File: src/rtl/mul_approx_pkg.sv
// Shared types and helpers for the approximate-arithmetic multipliers.
// colmask selects the A bits whose partial-product column survives truncation.
package mul_approx_pkg;

   localparam int W_DEF = 16;
   localparam int MAX_W = 64;

   typedef enum logic [1:0] {IDLE, BUSY, DONE} state_t;

   function automatic int calc_cw(input int w);
      return $clog2(2 * w) + 1;
   endfunction

   // Bit i is set when column i+j is at or above tc; bits >= width are zero.
   function automatic logic [MAX_W-1:0] colmask(input int width, input int tc, input int j);
      logic [MAX_W-1:0] m;
      m = '0;
      for (int i = 0; i < MAX_W; i++)
         m[i] = (i < width) && (i + j >= tc);
      return m;
   endfunction

endpackage

File: src/rtl/mul_trunc_row.sv
// Combinational partial-product row: A masked to the kept columns, shifted by
// the current B bit position, zeroed when that B bit is clear.
module mul_trunc_row
   import mul_approx_pkg::*;
#(
   parameter int W    = W_DEF,
   parameter int CW   = calc_cw(W),
   parameter int CNTW = $clog2(W)
) (
   input  logic [W-1:0]    a,
   input  logic            b_bit,
   input  logic [CNTW-1:0] cnt,
   input  logic [CW-1:0]   trunc_col,
   output logic [2*W-1:0]  row
);

   logic [W-1:0] mask;

   always_comb begin
      mask = W'(colmask(W, int'(trunc_col), int'(cnt)));
      row  = '0;
      if (b_bit)
         row = {{W{1'b0}}, a & mask} << cnt;
   end

endmodule

File: src/rtl/mul_trunc_seq.sv
// Iterative truncated W x W unsigned multiplier, one B bit per cycle, with
// valid/ready on both sides and no overlap between operations.
module mul_trunc_seq
   import mul_approx_pkg::*;
#(
   parameter  int W  = W_DEF,
   localparam int CW = calc_cw(W)
) (
   input  logic           clk,
   input  logic           rst,
   input  logic           in_valid,
   output logic           in_ready,
   input  logic [W-1:0]   in_a,
   input  logic [W-1:0]   in_b,
   input  logic [CW-1:0]  trunc_col,
   output logic           out_valid,
   input  logic           out_ready,
   output logic [2*W-1:0] out_p
);

   localparam int CNTW = $clog2(W);

   state_t          state;
   logic [W-1:0]    a_q, b_q;
   logic [CW-1:0]   tc_q;
   logic [CNTW-1:0] cnt;
   logic [2*W-1:0]  acc, row;

   mul_trunc_row #(.W(W), .CW(CW), .CNTW(CNTW)) u_row (
      .a         (a_q),
      .b_bit     (b_q[cnt]),
      .cnt       (cnt),
      .trunc_col (tc_q),
      .row       (row)
   );

   always_ff @(posedge clk) begin
      if (rst) begin
         state     <= IDLE;
         in_ready  <= 1'b1;
         out_valid <= 1'b0;
         out_p     <= '0;
         acc       <= '0;
         cnt       <= '0;
         a_q       <= '0;
         b_q       <= '0;
         tc_q      <= '0;
      end else begin
         case (state)
            IDLE: if (in_valid) begin
               a_q      <= in_a;
               b_q      <= in_b;
               tc_q     <= trunc_col;
               acc      <= '0;
               cnt      <= '0;
               in_ready <= 1'b0;
               state    <= BUSY;
            end
            BUSY: begin
               acc <= acc + row;
               if (cnt == CNTW'(W - 1)) begin
                  // Final row folds straight into the output register.
                  out_p     <= acc + row;
                  out_valid <= 1'b1;
                  state     <= DONE;
               end else begin
                  cnt <= cnt + 1'b1;
               end
            end
            DONE: if (out_ready) begin
               out_valid <= 1'b0;
               in_ready  <= 1'b1;
               state     <= IDLE;
            end
            default: state <= IDLE;
         endcase
      end
   end

endmodule
File: config.mk
export PLATFORM = ihp-sg13g2
export DESIGN_NAME = mul_trunc_seq
export DESIGN_NICKNAME = d
export VERILOG_FILES = /design/src/rtl/mul_approx_pkg.sv /design/src/rtl/mul_trunc_row.sv /design/src/rtl/mul_trunc_seq.sv
export SDC_FILE = /design/constraint.sdc
export NUM_CORES = 1
export LEC_CHECK = 0
export CORE_MARGIN = 24
export CORE_UTILIZATION = 50
export CTS_BUF_LIST = sg13g2_buf_4 sg13g2_buf_8 sg13g2_buf_16
export CTS_CLUSTER_DIAMETER = 100
export DETAILED_ROUTE_END_ITERATION = 6
export DONT_BUFFER_PORTS = 1
export GPL_ROUTABILITY_DRIVEN = 1
export PLACE_DENSITY = 0.66
export SLEW_MARGIN = 20
export SYNTH_ARGS = -nofsm -noshare
export SYNTH_HDL_FRONTEND = slang
export SYNTH_HIERARCHICAL = 1
export SYNTH_SLANG_ARGS = --single-unit
File: constraint.sdc
create_clock -name clk -period 4.3 [get_ports clk]
set_input_delay 0.215 -clock clk [delete_from_list [all_inputs] [get_ports clk]]
set_output_delay 0.215 -clock clk [all_outputs]
set_load 0.01 [all_outputs]
File: ihp-sg13g2_excerpts/config.mk
# From ihp-sg13g2/config.mk (excerpt)
# A value set with ?= is a default, which the design's own settings replace.
export DONT_USE_CELLS += \
sg13g2_lgcp_1 \
sg13g2_sighold \
sg13g2_slgcp_1 \
sg13g2_dfrbp_2
export CORE_MARGIN ?= 17.5
export PLACE_DENSITY ?= 0.65
export MIN_ROUTING_LAYER    ?= Metal2
export MAX_ROUTING_LAYER    ?= Metal5
File: ihp-sg13g2_excerpts/tech.lef
# From ihp-sg13g2/lef/sg13g2_tech.lef (excerpt)
LAYER Metal1
  TYPE ROUTING ;
  DIRECTION HORIZONTAL ;
  PITCH 0.42 ;
  WIDTH 0.16 ;
END Metal1
LAYER Metal2
  TYPE ROUTING ;
  DIRECTION VERTICAL ;
  PITCH 0.48 ;
  WIDTH 0.20 ;
END Metal2
LAYER Metal3
  TYPE ROUTING ;
  DIRECTION HORIZONTAL ;
  PITCH 0.42 ;
  WIDTH 0.20 ;
END Metal3
LAYER Metal4
  TYPE ROUTING ;
  DIRECTION VERTICAL ;
  PITCH 0.48 ;
  WIDTH 0.20 ;
END Metal4
LAYER Metal5
  TYPE ROUTING ;
  DIRECTION HORIZONTAL ;
  PITCH 0.42 ;
  WIDTH 0.20 ;
END Metal5
# From ihp-sg13g2/lef/sg13g2_stdcell.lef (excerpt)
SITE CoreSite
  CLASS CORE ;
  SIZE 0.48 BY 3.78 ;
END CoreSite
File: ihp-sg13g2_excerpts/setRC.tcl
# From ihp-sg13g2/setRC.tcl (excerpt)
# kohm/um and pF/um, for estimates until the routed wires are extracted.
set_layer_rc -layer Metal2 -resistance 2.53519E-03 -capacitance 1.69121E-04
set_layer_rc -layer Metal3 -resistance 1.54329E-03 -capacitance 1.82832E-04
set_layer_rc -layer Metal4 -resistance 6.31424E-04 -capacitance 1.66454E-04
set_layer_rc -layer Metal5 -resistance 6.84051E-04 -capacitance 8.57431E-05
set_wire_rc -signal -resistance 2.07259E-03 -capacitance 1.73072E-04
set_wire_rc -clock -resistance 2.48603E-03 -capacitance 1.44812E-04
File: ihp-sg13g2_excerpts/cells.lib
/* Parts of the Liberty data used for synthesis and timing (excerpt, values as in the source).
   Cells: for some kinds of gate, the type with the most instances after synthesis (run 1). Some
   cells of the worst setup path after synthesis (run 1) are included. Some of that path's arcs have
   their delay table, with only the index points near the path's slews and loads. Of an arc's
   conditions, only those that set its delay on the path are kept. Further tables are examples, with
   their first few index points only. Everything else is left out. */
/* ihp-sg13g2/lib/sg13g2_stdcell_typ_1p20V_25C.lib */
library (sg13g2_stdcell_typ_1p20V_25C) {
  delay_model : table_lookup;
  capacitive_load_unit (1,pf);
  leakage_power_unit : "1pW";
  time_unit : "1ns";
  voltage_unit : "1V";
  input_threshold_pct_fall : 50;
  input_threshold_pct_rise : 50;
  nom_temperature : 25;
  nom_voltage : 1.2;
  output_threshold_pct_fall : 50;
  output_threshold_pct_rise : 50;
  slew_lower_threshold_pct_fall : 20;
  slew_lower_threshold_pct_rise : 20;
  slew_upper_threshold_pct_fall : 80;
  slew_upper_threshold_pct_rise : 80;
  operating_conditions (sg13g2_stdcell_typ_1p20V_25C) {
    process : 1;
    temperature : 25;
    voltage : 1.2;
  }
  power_lut_template (POWER_7x7ds1) {
    variable_1 : input_transition_time;
    variable_2 : total_output_net_capacitance;
  }
  lu_table_template (TIMING_DELAY_7x7ds1) {
    variable_1 : input_net_transition;
    variable_2 : total_output_net_capacitance;
  }
  power_lut_template (passive_POWER_7x1ds1) {
    variable_1 : input_transition_time;
  }
  cell (sg13g2_a21o_1) {
    area : 12.7008;
    pin (X) {
      direction : "output";
      function : "((A1*A2)+B1)";
      max_capacitance : 0.3;
      timing () {
        related_pin : "A1";
        timing_sense : positive_unate;
        timing_type : combinational;
        when : "!B1";
        cell_rise (TIMING_DELAY_7x7ds1) {
          index_1 ("0.0966, 0.174, 0.3294");
          index_2 ("0.001, 0.0234");
          values ( \
            "0.116643, 0.187459", \
            "0.142067, 0.214006", \
            "0.179515, 0.252822" \
          );
        }
      }
    }
    pin (A1) {
      direction : "input";
      capacitance : 0.00271758;
    }
    pin (A2) {
      direction : "input";
      capacitance : 0.00280734;
    }
    pin (B1) {
      direction : "input";
      capacitance : 0.00263163;
    }
  }
  cell (sg13g2_a21oi_1) {
    area : 9.072;
    cell_leakage_power : 114.477;
    pin (Y) {
      direction : "output";
      function : "!((A1*A2)+B1)";
      max_capacitance : 0.3;
    }
    pin (A1) {
      direction : "input";
      capacitance : 0.00301392;
    }
    pin (A2) {
      direction : "input";
      capacitance : 0.00304949;
    }
    pin (B1) {
      direction : "input";
      capacitance : 0.00287829;
    }
  }
  cell (sg13g2_buf_8) {
    area : 23.5872;
    pin (X) {
      direction : "output";
      function : "A";
      max_capacitance : 2.4;
      timing () {
        related_pin : "A";
        timing_sense : positive_unate;
        timing_type : combinational;
        cell_rise (TIMING_DELAY_7x7ds1) {
          index_1 ("0.0186, 0.0966");
          index_2 ("0.001, 0.1872");
          values ( \
            "0.0558704, 0.128711", \
            "0.0936785, 0.167695" \
          );
        }
      }
    }
    pin (A) {
      direction : "input";
      capacitance : 0.00856578;
    }
  }
  cell (sg13g2_dfrbpq_1) {
    area : 48.9888;
    cell_leakage_power : 510.516;
    pin (Q) {
      direction : "output";
      function : "IQ";
      max_capacitance : 0.3;
    }
    pin (CLK) {
      direction : "input";
      capacitance : 0.00276968;
      internal_power () {
        rise_power (passive_POWER_7x1ds1) {
          index_1 ("0.0186, 0.0966, 0.174");
          values ( \
            "0.0110468, 0.0106605, 0.0106869" \
          );
        }
      }
    }
    pin (D) {
      direction : "input";
      capacitance : 0.00141962;
    }
    pin (RESET_B) {
      direction : "input";
      capacitance : 0.00508666;
    }
    ff (IQ,IQN) {
      clear : "RESET_B'";
      clocked_on : "CLK";
      next_state : "D";
    }
  }
  cell (sg13g2_nand2_1) {
    area : 7.2576;
    cell_leakage_power : 81.2456;
    pin (Y) {
      direction : "output";
      function : "!(A*B)";
      max_capacitance : 0.3;
      internal_power () {
        related_pin : "B";
        rise_power (POWER_7x7ds1) {
          index_1 ("0.0186, 0.0966");
          index_2 ("0.001, 0.0234, 0.039");
          values ( \
            "0.00191815, 0.00206323, 0.00203896", \
            "0.00176814, 0.00192937, 0.00193448" \
          );
        }
      }
    }
    pin (A) {
      direction : "input";
      capacitance : 0.00288593;
    }
    pin (B) {
      direction : "input";
      capacitance : 0.00297812;
    }
  }
  cell (sg13g2_nand2b_1) {
    area : 9.072;
    pin (Y) {
      direction : "output";
      function : "!(!A_N*B)";
      max_capacitance : 0.3;
      timing () {
        related_pin : "A_N";
        timing_sense : positive_unate;
        timing_type : combinational;
        cell_fall (TIMING_DELAY_7x7ds1) {
          index_1 ("0.0186, 0.0966, 0.174");
          index_2 ("0.001, 0.0234, 0.039");
          values ( \
            "0.0626503, 0.158686, 0.222765", \
            "0.0948581, 0.191487, 0.25572", \
            "0.11484, 0.211766, 0.276001" \
          );
        }
      }
    }
    pin (A_N) {
      direction : "input";
      capacitance : 0.00224218;
    }
    pin (B) {
      direction : "input";
      capacitance : 0.00302537;
    }
  }
  cell (sg13g2_nor2_1) {
    area : 7.2576;
    cell_leakage_power : 82.9235;
    pin (Y) {
      direction : "output";
      function : "!(A+B)";
      max_capacitance : 0.3;
    }
    pin (A) {
      direction : "input";
      capacitance : 0.00304068;
    }
    pin (B) {
      direction : "input";
      capacitance : 0.00291906;
    }
  }
  cell (sg13g2_o21ai_1) {
    area : 9.072;
    cell_leakage_power : 126.64;
    pin (Y) {
      direction : "output";
      function : "!((A1+A2)*B1)";
      max_capacitance : 0.3;
      timing () {
        related_pin : "B1";
        timing_sense : negative_unate;
        timing_type : combinational;
        when : "(!A1 * A2)";
        cell_fall (TIMING_DELAY_7x7ds1) {
          index_1 ("0.0186, 0.0966");
          index_2 ("0.001, 0.0234, 0.039");
          values ( \
            "0.0305325, 0.125421, 0.189685", \
            "0.0513187, 0.164905, 0.230136" \
          );
        }
      }
    }
    pin (A1) {
      direction : "input";
      capacitance : 0.00337155;
    }
    pin (A2) {
      direction : "input";
      capacitance : 0.0033406;
    }
    pin (B1) {
      direction : "input";
      capacitance : 0.00320963;
    }
  }
  cell (sg13g2_or2_1) {
    area : 9.072;
    pin (X) {
      direction : "output";
      function : "(A+B)";
      max_capacitance : 0.3;
      timing () {
        related_pin : "A";
        timing_sense : positive_unate;
        timing_type : combinational;
        cell_fall (TIMING_DELAY_7x7ds1) {
          index_1 ("0.0186, 0.0966");
          index_2 ("0.001, 0.0234");
          values ( \
            "0.0927283, 0.157376", \
            "0.122088, 0.187558" \
          );
        }
      }
    }
    pin (A) {
      direction : "input";
      capacitance : 0.00246875;
    }
    pin (B) {
      direction : "input";
      capacitance : 0.00229712;
    }
  }
}
; ---- Use of the excerpt's cells after synthesis (run 1)
[synth_cells_by_type]
columns = cell, count, area_um2
row1 = nand2_1, 196, 1422.5
row2 = a21oi_1, 141, 1279.2
row3 = nor2_1, 129, 936.2
row4 = dfrbpq_1, 110, 5388.8
row5 = o21ai_1, 87, 789.3
row6 = a21o_1, 36, 457.2
row7 = or2_1, 19, 172.4
row8 = nand2b_1, 17, 154.2
row9 = buf_8, 6, 141.5
row10 = other types (32), 521, 5661.2
row11 = all cells, 1262, 16402.5

; ---- Slew, load and delay along the worst setup path after synthesis (run 1)
; OpenSTA, ideal clock, no wires.
[synth_path_start]
kind = register to register
launch_clk_at_ns = 0.0000
[synth_path_arcs]
columns = cell, arc, edge_in_out, input_transition_ns, load_cap_pF, cell_delay_ns, t_out_ns
row1 = dfrbpq_1, CLK -> Q, rise -> rise, 0.0000, 0.0116, 0.1783, 0.1783
row2 = buf_8, A -> X, rise -> rise, 0.0580, 0.0284, 0.0858, 0.2640
row3 = nand3b_1, A_N -> Y, rise -> rise, 0.0293, 0.0027, 0.0643, 0.3283
row4 = buf_2, A -> X, rise -> rise, 0.0381, 0.0187, 0.0926, 0.4209
row5 = o21ai_1, B1 -> Y, rise -> fall, 0.0499, 0.0026, 0.0461, 0.4670
row6 = buf_2, A -> X, fall -> fall, 0.0386, 0.0192, 0.0949, 0.5618
row7 = a21o_1, A1 -> X, fall -> fall, 0.0425, 0.0091, 0.1242, 0.6861
row8 = a22oi_1, A2 -> Y, fall -> rise, 0.0456, 0.0027, 0.0816, 0.7677
row9 = buf_2, A -> X, rise -> rise, 0.0696, 0.0211, 0.1117, 0.8794
row10 = nand4_1, C -> Y, rise -> fall, 0.0556, 0.0036, 0.1118, 0.9912
row11 = buf_4, A -> X, fall -> fall, 0.1099, 0.0226, 0.1194, 1.1105
row12 = or2_1, A -> X, fall -> fall, 0.0350, 0.0036, 0.1063, 1.2168
row13 = [... 3 more ...], --, --, --, --, --, --
row14 = a22oi_1, A2 -> Y, rise -> fall, 0.3096, 0.0060, 0.1550, 1.8270
row15 = o21ai_1, A2 -> Y, fall -> rise, 0.0968, 0.0145, 0.1867, 2.0138
row16 = a21o_1, A1 -> X, rise -> rise, 0.1815, 0.0030, 0.1505, 2.1642
row17 = a221oi_1, A2 -> Y, rise -> fall, 0.0329, 0.0088, 0.0963, 2.2606
row18 = or2_2, A -> X, fall -> fall, 0.1050, 0.0111, 0.1712, 2.4318
row19 = a221oi_1, A1 -> Y, fall -> rise, 0.0457, 0.0059, 0.1607, 2.5925
row20 = o21ai_1, A1 -> Y, rise -> fall, 0.1437, 0.0114, 0.1348, 2.7274
row21 = and2_1, A -> X, fall -> fall, 0.0965, 0.0080, 0.1078, 2.8352
row22 = a221oi_1, A2 -> Y, fall -> rise, 0.0372, 0.0103, 0.2091, 3.0443
row23 = xnor2_1, B -> Y, rise -> fall, 0.1987, 0.0051, 0.1095, 3.1538
row24 = nand2b_1, A_N -> Y, fall -> fall, 0.0612, 0.0030, 0.0886, 3.2424
row25 = a221oi_1, A2 -> Y, fall -> rise, 0.0431, 0.0014, 0.1318, 3.3742
[synth_path_end]
t_arrival_ns = 3.3742
required_ns = 4.1619
path_slack_ns = 0.7877

==> results.cfg, run 1 <==
[synthesis]
yosysSeqAreaShare_pct = 32.9
ys_ff_latch = 110
synth_warnings = 4
synth_cell_type_count = 41
synthTopCellsByArea = dfrbpq_1, nand2_1, a21oi_1
synth_top_area_share_pct = 32.9
synth_area_sq_um = 16400
synthFlopType = dfrbpq_1
synth_cells = 1262
synth.largest_area_cell = dfrbpq_1
avgSynthCellArea_sq_um = 13.0

[critical_path]
regToRegStartpoint = cnt[1]$_SDFFE_PP0P_
rrSetupSlack_ns = 0.28
cp-start-kind = register
critPathMostFrequentCell = a221oi_1
critPathCaptureType = register
worst_ep_required_time_ns = 4.46
path_buf_inv = 3
critPathSlowestCell = dfrbpq_1
rr_endpoint = acc[30]$_SDFFE_PP0P_
crit_type = reg2reg
max_stage_delay_ns = 0.22
crit_chain = buf_1, o21ai_1, or3_1, nand3_1, a22oi_1, nand4_1, buf_1, nor3_2, and2_2, mux4_1, and2_1, nand2_1, a221oi_1, nand2_1, a221oi_1, a22oi_1, buf_4, a21oi_2, a221oi_1, nor4_2, nor2_1, xnor2_1, or2_1, a221oi_1
r2r_cells = 24
cp_max_fo = 8
arrival_ns = 4.19
cp_top_family = simple AND/OR/NAND/NOR gates

[timing]
finalSetupTns_ns = 0
rsz0062_at_grt = yes
setup_viol = 0
post-route-period-util_pct = 93.6
hold_slack_ns = -0.0186
slew_headroom_pct = 75.3
skew_ns = 0.00819
fmax_mhz = 249
timing.final.hold_violations = 33
min_period_ns = 4.02
finalMaxSlewViolations = 0
max_slew.worst_pin.slew_ns = 0.619
drv_fanout = 1

[place]
dpl.hpwl_mm = 28.2
dp_cells = 1343
gp_congestion = 0.531
portBuffers = 0

[cells_and_area]
fin_nets = 1426
final_core_util_pct = 55.7
area_growth_pct = 9.21
drive_gt1_share_pct = 3.03
fin_cells = 1384
diodes = 0

[die]
die_h_microns = 229
die-area_sq_um = 52500
pin_count = 76
die_w_microns = 229
row_count = 47
tap-cell-count = 0
coreArea_sq_um = 32100
start_util_pct = 51.0

[power]
totalPowerFinal_mw = 2.54
p_per_area_nw_per_um2 = 142
ir_drop_v = 0.00452
leakagePower_nw = 954

[route]
drcViolationCount = 0
vias_per_cell = 6.51
drtPass1Iterations = 4
antenna_left = 0
first_iter_violations = 569
finalWirelength_mm = 36.5
vias = 9004
detail_route.wl_per_cell_microns = 26.4

[clock_network]
cts_num_sinks = 110
cts_buffers = 17
cts_tree = built
clkTransAtPathRegs_ns = 0.03
clockBufferDepth = 2
cts_root_buf = buf_8
htree_levels = 4
clk_latency_ns = 0.31

[hold_path]
holdPathEnd = out_p[19]$_SDFFE_PP0P_
min_delay_path_depth = 1
hold_path_class = in2reg
hold_start = rst

[grt]
antenna_found_initial = 0
grt_max_degree = 109
grtUsageTotal_pct = 9.25
gr-total-overflow = 0
grt_pass1_wl_mm = 57.0
first_global_vias = 8694

[run_status]
violations = negative hold slack, max-fanout violations
run_status = complete, but fails checks

[run]
max_cap_violations = 0
## area by class of cell
class                           count  area, sq um
Fill cell                        1848        14200
Tie cell                          111          806
Multi-Input combinational cell   1002         9860
Sequential cell                   110         5390
Clock inverter                      2         10.9
Timing Repair Buffer              104          891
Inverter                           38          214
Clock buffer                       17          749
## cells in the mapped netlist, types with 15 or more instances
| cell type | instances |
|---|---|
| nor2b_1 | 19 |
| nor3_1 | 65 |
| a21oi_1 | 141 |
| a22oi_1 | 40 |
| nand2b_1 | 17 |
| nand3_1 | 34 |
| a221oi_1 | 23 |
| o21ai_1 | 87 |
| or2_1 | 19 |
| dfrbpq_1 | 110 |
| mux2_1 | 15 |
| nor2_1 | 129 |
| nand2_1 | 196 |
| inv_1 | 36 |
| xnor2_1 | 56 |
| xor2_1 | 18 |
| buf_1 | 86 |
| and2_1 | 22 |
| nand4_1 | 20 |
| a21o_1 | 36 |
## through the flow
stage / cell area, sq um / setup slack [ns]
after floorplan: 17200 / 0.788
after global placement: 16800 / 0.343
after detailed placement: 16800 / 0.243
after CTS: 17800 / 0.225
after global routing: 17900 / -0.0176
final: 17900 / 0.277
## logic make-up after synthesis
family | synth area share, %
AOI/OAI and AO/OA | 20.3
xor gates and xnor gates | 6.55
buffers and inverters | 7.17
DFF | 32.9
muxes | 3.05
other | 0.0885
and+or+nand+nor | 30.0
## layout by cell type, fill, tap and decap left out, types with 36 or more instances in the layout
cell / synthesis / final
a21o_1: 36 / 36
a21oi_1: 141 / 138
a22oi_1: 40 / 40
buf_1: 86 / 87
dfrbpq_1: 110 / 110
inv_1: 36 / 38
nand2_1: 196 / 196
nor2_1: 129 / 128
nor3_1: 65 / 65
o21ai_1: 87 / 87
tiehi: 1 / 110
xnor2_1: 56 / 56
## power breakdown
part | total, mW | internal (mW) | switching [mW]
Sequential | 1.43 | 1.41 | 0.0151
Clock | 0.874 | 0.559 | 0.314
Combinational | 0.233 | 0.0824 | 0.150
## state kept, by name, summed over array words and instances, names as in the netlist
register	count
a_q	16
acc	32
b_q	16
cnt	4
in_ready	1
out_p	32
out_valid	1
state	2
tc_q	6
## how the worst max path moves through the flow
| stage | from | to | slack, ns | cells past startpoint |
|---|---|---|---|---|
| 4_1_cts | cnt[0]$_SDFFE_PP0P_ | acc[30]$_SDFFE_PP0P_ | 0.22 | 23 |
| 3_5_place_dp | cnt[0]$_SDFFE_PP0P_ | acc[30]$_SDFFE_PP0P_ | 0.24 | 23 |
| 3_3_place_gp | cnt[1]$_SDFFE_PP0P_ | acc[30]$_SDFFE_PP0P_ | 0.34 | 22 |
| 5_1_grt | cnt[0]$_SDFFE_PP0P_ | acc[30]$_SDFFE_PP0P_ | -0.02 | 25 |
| 2_1_floorplan | tc_q[3]$_SDFFE_PP0P_ | acc[21]$_SDFFE_PP0P_ | 0.79 | 26 |
| 6_report | cnt[1]$_SDFFE_PP0P_ | acc[30]$_SDFFE_PP0P_ | 0.28 | 24 |
## metal layers
metal / routed length [microns] / up-vias / global-route usage [%]
Metal5: 66 / - / 0
Metal4: 1640 / 9 / 0.143
Metal3: 16400 / 291 / 15.2
Metal2: 18300 / 4121 / 22.5
Metal1: - / 4583 / -
## timing repair
item | 4_1_cts | 5_1_grt
gates resized for setup | 0 | 5
hold endpoints to repair | 10 | 0
endpoints found under the setup margin | 0 | 14
setup buffers | 0 | 9
hold buffers | 13 | 0
(Power assumes the default switching activity.)
==> run 2: changes to the inputs <==
--- a/config.mk
+++ b/config.mk
@@ -12,7 +12,8 @@
 export DETAILED_ROUTE_END_ITERATION = 6
 export DONT_BUFFER_PORTS = 1
 export GPL_ROUTABILITY_DRIVEN = 1
-export PLACE_DENSITY = 0.66
+export GPL_TIMING_DRIVEN = 0
+export PLACE_DENSITY_LB_ADDON = 0.1
 export SLEW_MARGIN = 20
 export SYNTH_ARGS = -nofsm -noshare
 export SYNTH_HDL_FRONTEND = slang
==> constraint.sdc (replaced) <==
create_clock -name clk -period 4.3 [get_ports clk]
set_input_delay 0 -clock clk [delete_from_list [all_inputs] [get_ports clk]]
set_output_delay 0 -clock clk [all_outputs]
set_load 0.01 [all_outputs]
==> run 2 against run 1 <==
Against the previous run:
- the run ends with max-fanout violations unresolved
- die area is the same
- sequential power about the same
- utilization increased by 4.9 points
- largest power group unchanged
- routed wire length rose by 15%
- clock power decreased by 0.6%
- clock skew rose by 0.0014 ns
- flip-flop and latch count unchanged
- power is 2.5% higher
- critical path depth rose by 4
- fmax fell by 3.0%
==> results.cfg, run 2 (synthesized netlist as in run 1, its figures left out) <==
[critical_path]
critPathMostFrequentCell = a221oi_1
crit_type = reg2reg
cp_max_fo = 8
arrival_ns = 4.31
max_stage_delay_ns = 0.24
critPathSlowestCell = a221oi_1
worst_ep_required_time_ns = 4.47
critPathCaptureType = register
cp-start-kind = register

[die]
tap-cell-count = 0
die_h_microns = 229
row_count = 47
coreArea_sq_um = 32100
die_w_microns = 229
pin_count = 76
start_util_pct = 51.0
die-area_sq_um = 52500

[route]
wirelength_metal2_mm = 19.6
dr_wl_metal3_mm = 19.2
finalWirelength_mm = 42.0
first_iter_violations = 631
vias_per_cell = 6.42
detail_route.wl_per_cell_microns = 27.4
drtPass1Iterations = 5
wl_metal4_mm = 3.10
antenna_left = 0
drcViolationCount = 0
vias = 9842

[power]
ir_drop_v = 0.00667
leakagePower_nw = 879
p_per_area_nw_per_um2 = 133
totalPowerFinal_mw = 2.60

[timing]
slew_headroom_pct = 76.7
setup_viol = 0
finalMaxSlewViolations = 0
timing.final.hold_violations = 0
fmax_mhz = 241
min_period_ns = 4.15
skew_ns = 0.00961
max_slew.worst_pin.slew_ns = 0.585
drv_fanout = 1
post-route-period-util_pct = 96.4

[place]
portBuffers = 0
gp_congestion = 0.517
postPlaceCellArea_sq_um = 17700
dpl.hpwl_mm = 33.0

[clock_network]
cts_buffers = 17
clockBufferDepth = 2
clk_latency_ns = 0.31
cts_tree = built
cts_num_sinks = 110
clkTransAtPathRegs_ns = 0.03
cts_root_buf = buf_8
htree_levels = 4

[cells_and_area]
area_growth_pct = 18.9
multi_input_area_sq_um = 9910
top_regs = acc x32, out_p x32
fin_area_sq_um = 19500
fin_nets = 1575
final_cell_mix = nand2_1, buf_1, a21oi_1
layout_commonest_cell = nand2_1
diodes = 0
regArea_sq_um = 5390
drive_gt1_share_pct = 5.81
fillerInstances = 1780

[grt]
grtUsageTotal_pct = 10.6
gr-total-overflow = 0
grt_pass1_wl_mm = 63.3
antenna_found_initial = 0
first_global_vias = 9126
grt_max_degree = 17

[run_status]
run_status = complete, but fails checks
violations = max-fanout violations

[run]
max_cap_violations = 0

[hold_path]
hold_path_class = in2reg
-- run 2: repair_timing --
| item | CTS | global route |
|---|---|---|
| cloned | 0 | 0 |
| hold buffers | 41 | 0 |
| setup buffers | 12 | 26 |
| hold endpoints to repair | 44 | 0 |
| pin swaps | 9 | 26 |
| resized for setup | 6 | 23 |
| endpoints found under the setup margin | 25 | 27 |
-- run 2: layout make-up --
type	instances	area share [%]
buffer	110	4.95
timing repair buffer	143	7.44
tie	111	4.13
multi-input combinational	1002	50.8
clock inverter	2	0.0558
inverter	38	1.10
sequential	110	27.7
clock buffer	17	3.84
-- run 2: stage by stage --
stage          cells  setup TNS (ns)  hold slack (ns)  util, %  worst slack (ns)
3_5_place_dp    1435           -4.21            0.111     54.9            -0.390
3_3_place_gp    1371               0            0.108     53.5            0.0889
5_1_grt         1533          -0.123           0.0133     60.6           -0.0437
6_report        1533               0           0.0379     60.6             0.154
2_1_floorplan   1371               0            0.106        -             0.788
4_1_cts         1507               0          0.00401     59.7            0.0491
-- run 2: power breakdown --
group | internal (mW) | total, mW | switching, mW
Sequential | 1.41 | 1.43 | 0.0127
Clock | 0.560 | 0.869 | 0.309
Combinational | 0.116 | 0.303 | 0.186
-- run 2: critical path, delay by kind of cell (launching register included) --
kind | cells | cell delay [ns]
DFF | 1 | 0.19
and+or+nand+nor | 10 | 1.39
xor gates and xnor gates | 1 | 0.14
buffers and inverters | 7 | 0.79
AOI/OAI and AO/OA | 10 | 1.50
-- run 2: per-layer routing --
layer,global-route usage [%],share of wire (%),vias to the layer above
Metal4,0.470,7.4,13
Metal2,25.3,47,4503
Metal3,17.4,46,445
Metal1,-,-,4881
Metal5,0.0467,0.37,-
-- run 2: path summary, 6_finish.rpt --
path	to	cells after the start	slack, ns	from
max	acc[21]$_SDFFE_PP0P_	28	0.15	cnt[1]$_SDFFE_PP0P_
min	out_p[11]$_SDFFE_PP0P_	4	0.04	rst
max reg2reg	acc[21]$_SDFFE_PP0P_	28	0.15	cnt[1]$_SDFFE_PP0P_
min reg2reg	b_q[5]$_SDFFE_PP0P_	2	0.30	b_q[5]$_SDFFE_PP0P_
==> run 3: changes to the inputs <==
--- a/config.mk
+++ b/config.mk
@@ -5,6 +5,8 @@
 export SDC_FILE = /design/constraint.sdc
 export NUM_CORES = 1
 export LEC_CHECK = 0
+export ABC_AREA = 1
+export CAP_MARGIN = 20
 export CORE_MARGIN = 24
 export CORE_UTILIZATION = 50
 export CTS_BUF_LIST = sg13g2_buf_4 sg13g2_buf_8 sg13g2_buf_16
==> constraint.sdc (replaced) <==
create_clock -name clk -period 4.3 [get_ports clk]
set_input_delay 1.075 -clock clk [delete_from_list [all_inputs] [get_ports clk]]
set_output_delay 1.075 -clock clk [all_outputs]
set_load 0.01 [all_outputs]
==> run 3 against run 2 <==
Against the previous run:
- the flow finishes with violations (max-fanout violations, negative setup slack)
- sequential share of layout area is 3.3 points higher
- global-route usage is 0.83 points lower
- first-iteration DRC count is 26% lower
- critical path type unchanged
==> results.cfg, run 3 <==
[cells_and_area]
top_regs = acc x32, out_p x32
diodes = 0
fin_nets = 1456
layout_commonest_cell = buf_1
drive_gt1_share_pct = 13.3
area_growth_pct = 23.8
final_cell_mix = buf_1, nand2_1, a21oi_1

[synthesis]
avgSynthCellArea_sq_um = 12.9
synth_comb_area_leader = simple AND/OR/NAND/NOR gates
synthTopCellsByArea = dfrbpq_1, a21oi_1, nand2_1
synth_area_sq_um = 14100
synth_cell_type_count = 39
synth_common_cells = nand2_1, a21oi_1, inv_1, dfrbpq_1, o21ai_1
synth_top_area_share_pct = 38.3
synth_compound_area_share_pct = 17.3
synth_cells = 1095
synthMuxAreaShare_pct = 0.387
post_synth_and_or_nand_nor_area_fraction_pct = 30.0
synth.largest_area_cell = dfrbpq_1
synthFlopType = dfrbpq_1
yosysSeqAreaShare_pct = 38.3
ys_ff_latch = 110
synthXorXnorAreaFrac_pct = 5.57
synth_warnings = 4
yosysMostFrequentCell = nand2_1

[timing]
finalSetupTns_ns = -2.02
setup_viol = 16
min_period_ns = 4.55
drv_fanout = 1
max_slew.worst_pin.slew_ns = 0.306
slew_headroom_pct = 87.8
post-route-period-util_pct = 106
skew_ns = 0.00579
timing.final.hold_violations = 0
rsz0062_at_grt = yes
finalWorstSetupSlack_ns = -0.249
fmax_mhz = 220
finalMaxSlewViolations = 0

[critical_path]
critPathCaptureType = register
worst_ep_required_time_ns = 4.48
regToRegStartpoint = cnt[0]$_SDFFE_PP0P_
crit_type = reg2reg
critPathSlowestCell = dfrbpq_2
critPathMostFrequentCell = nand2_2
worstSetupStartpoint = cnt[0]$_SDFFE_PP0P_
arrival_ns = 4.72
max_stage_delay_ns = 0.22
cp_max_fo = 4
cp-start-kind = register

[run_status]
run_status = complete, but fails checks
violations = max-fanout violations, negative setup slack

[grt]
first_global_vias = 7871
grtUsageTotal_pct = 9.76
antenna_found_initial = 0
grt_max_degree = 17
grt_pass1_wl_mm = 51.6
gr-total-overflow = 0

[clock_network]
htree_levels = 4
cts_buffers = 17
cts_tree = built
cts_num_sinks = 110
cts_root_buf = buf_8
clkTransAtPathRegs_ns = 0.03
cts-hold-fix-buffers = 0
clk_latency_ns = 0.30
clockBufferDepth = 2

[die]
die_h_microns = 216
die_w_microns = 216
die-area_sq_um = 46600
pin_count = 76
tap-cell-count = 0
row_count = 43
start_util_pct = 51.7
coreArea_sq_um = 27200

[power]
ir_drop_v = 0.00505
totalPowerFinal_mw = 2.71
p_per_area_nw_per_um2 = 156
leakagePower_nw = 701

[place]
dpl.hpwl_mm = 25.3
gp_congestion = 0.505
portBuffers = 0

[route]
first_iter_violations = 468
vias = 7941
detail_route.wl_per_cell_microns = 23.8
drcViolationCount = 0
vias_per_cell = 5.62
drtPass1Iterations = 5
finalWirelength_mm = 33.6
antenna_left = 0

[run]
max_cap_violations = 0

[hold_path]
hold_path_class = reg2reg
hold_start = a_q[15]$_SDFFE_PP0P_
## run 3: what timing repair did
item,in CTS,in global routing
pin swaps,28,41
setup buffers,114,48
resized for setup,37,46
setup endpoints to repair,34,36
## run 3: stage by stage
step                      hold slack (ns)  instances  setup WS (ns)  area, sq um  utilization, %
after CTS                           0.294       1387        0.00235        17000            62.4
after detailed placement            0.284       1254         -0.742        15200            55.9
after global routing                0.308       1414         -0.597        17400            64.0
after global placement              0.279       1204         -0.374        14900            54.6
after floorplan                     0.264       1204          0.435        14900               -
final                               0.293       1414         -0.249        17400            64.0
## run 3: area by class of cell
cell class	instances	area [sq um]
Buffer	54	530
Clock buffer	17	749
Fill cell	1478	9800
Clock inverter	2	10.9
Timing Repair Buffer	191	1540
Inverter	118	666
Multi-Input combinational cell	811	7730
Tie cell	111	806
Sequential cell	110	5400
## run 3: report_power, final
group	internal [mW]	total (mW)	switching, mW
combinational	0.166	0.412	0.246
sequential	1.43	1.44	0.0148
clock	0.559	0.858	0.298
## run 3: final timing paths
| path | endpoint | slack [ns] | depth (start not counted) |
|---|---|---|---|
| setup / recovery | acc[30]$_SDFFE_PP0P_ | -0.25 | 55 |
| hold / removal | a_q[15]$_SDFFE_PP0P_ | 0.29 | 2 |
| setup reg to reg | acc[30]$_SDFFE_PP0P_ | -0.25 | 55 |
| hold reg to reg | a_q[15]$_SDFFE_PP0P_ | 0.29 | 2 |
## run 3: per-layer routing
layer / wire (microns) / global-route usage (%) / up-vias
Metal1: - / - / 4157
Metal2: 16900 / 23.9 / 3449
Metal3: 14400 / 15.5 / 331
Metal4: 2190 / 0.576 / 4
Metal5: 67 / 0 / -
## run 3: cell families (layout without fill, tap and decap cells)
logic type,Yosys count,after routing
AND/OR/NAND/NOR,491,491
AO/OA/AOI/OAI,263,263
buffers and inverters,172,382
flip-flops,110,110
XOR/XNOR,54,54
multiplexers,3,3
other,2,111
## run 3: worst max-delay path, delay by kind of cell, from the launching register on
family | cells | cell delay [ns]
compound gates | 2 | 0.20
buf+inv | 7 | 0.65
flops | 1 | 0.22
simple gates | 46 | 3.39
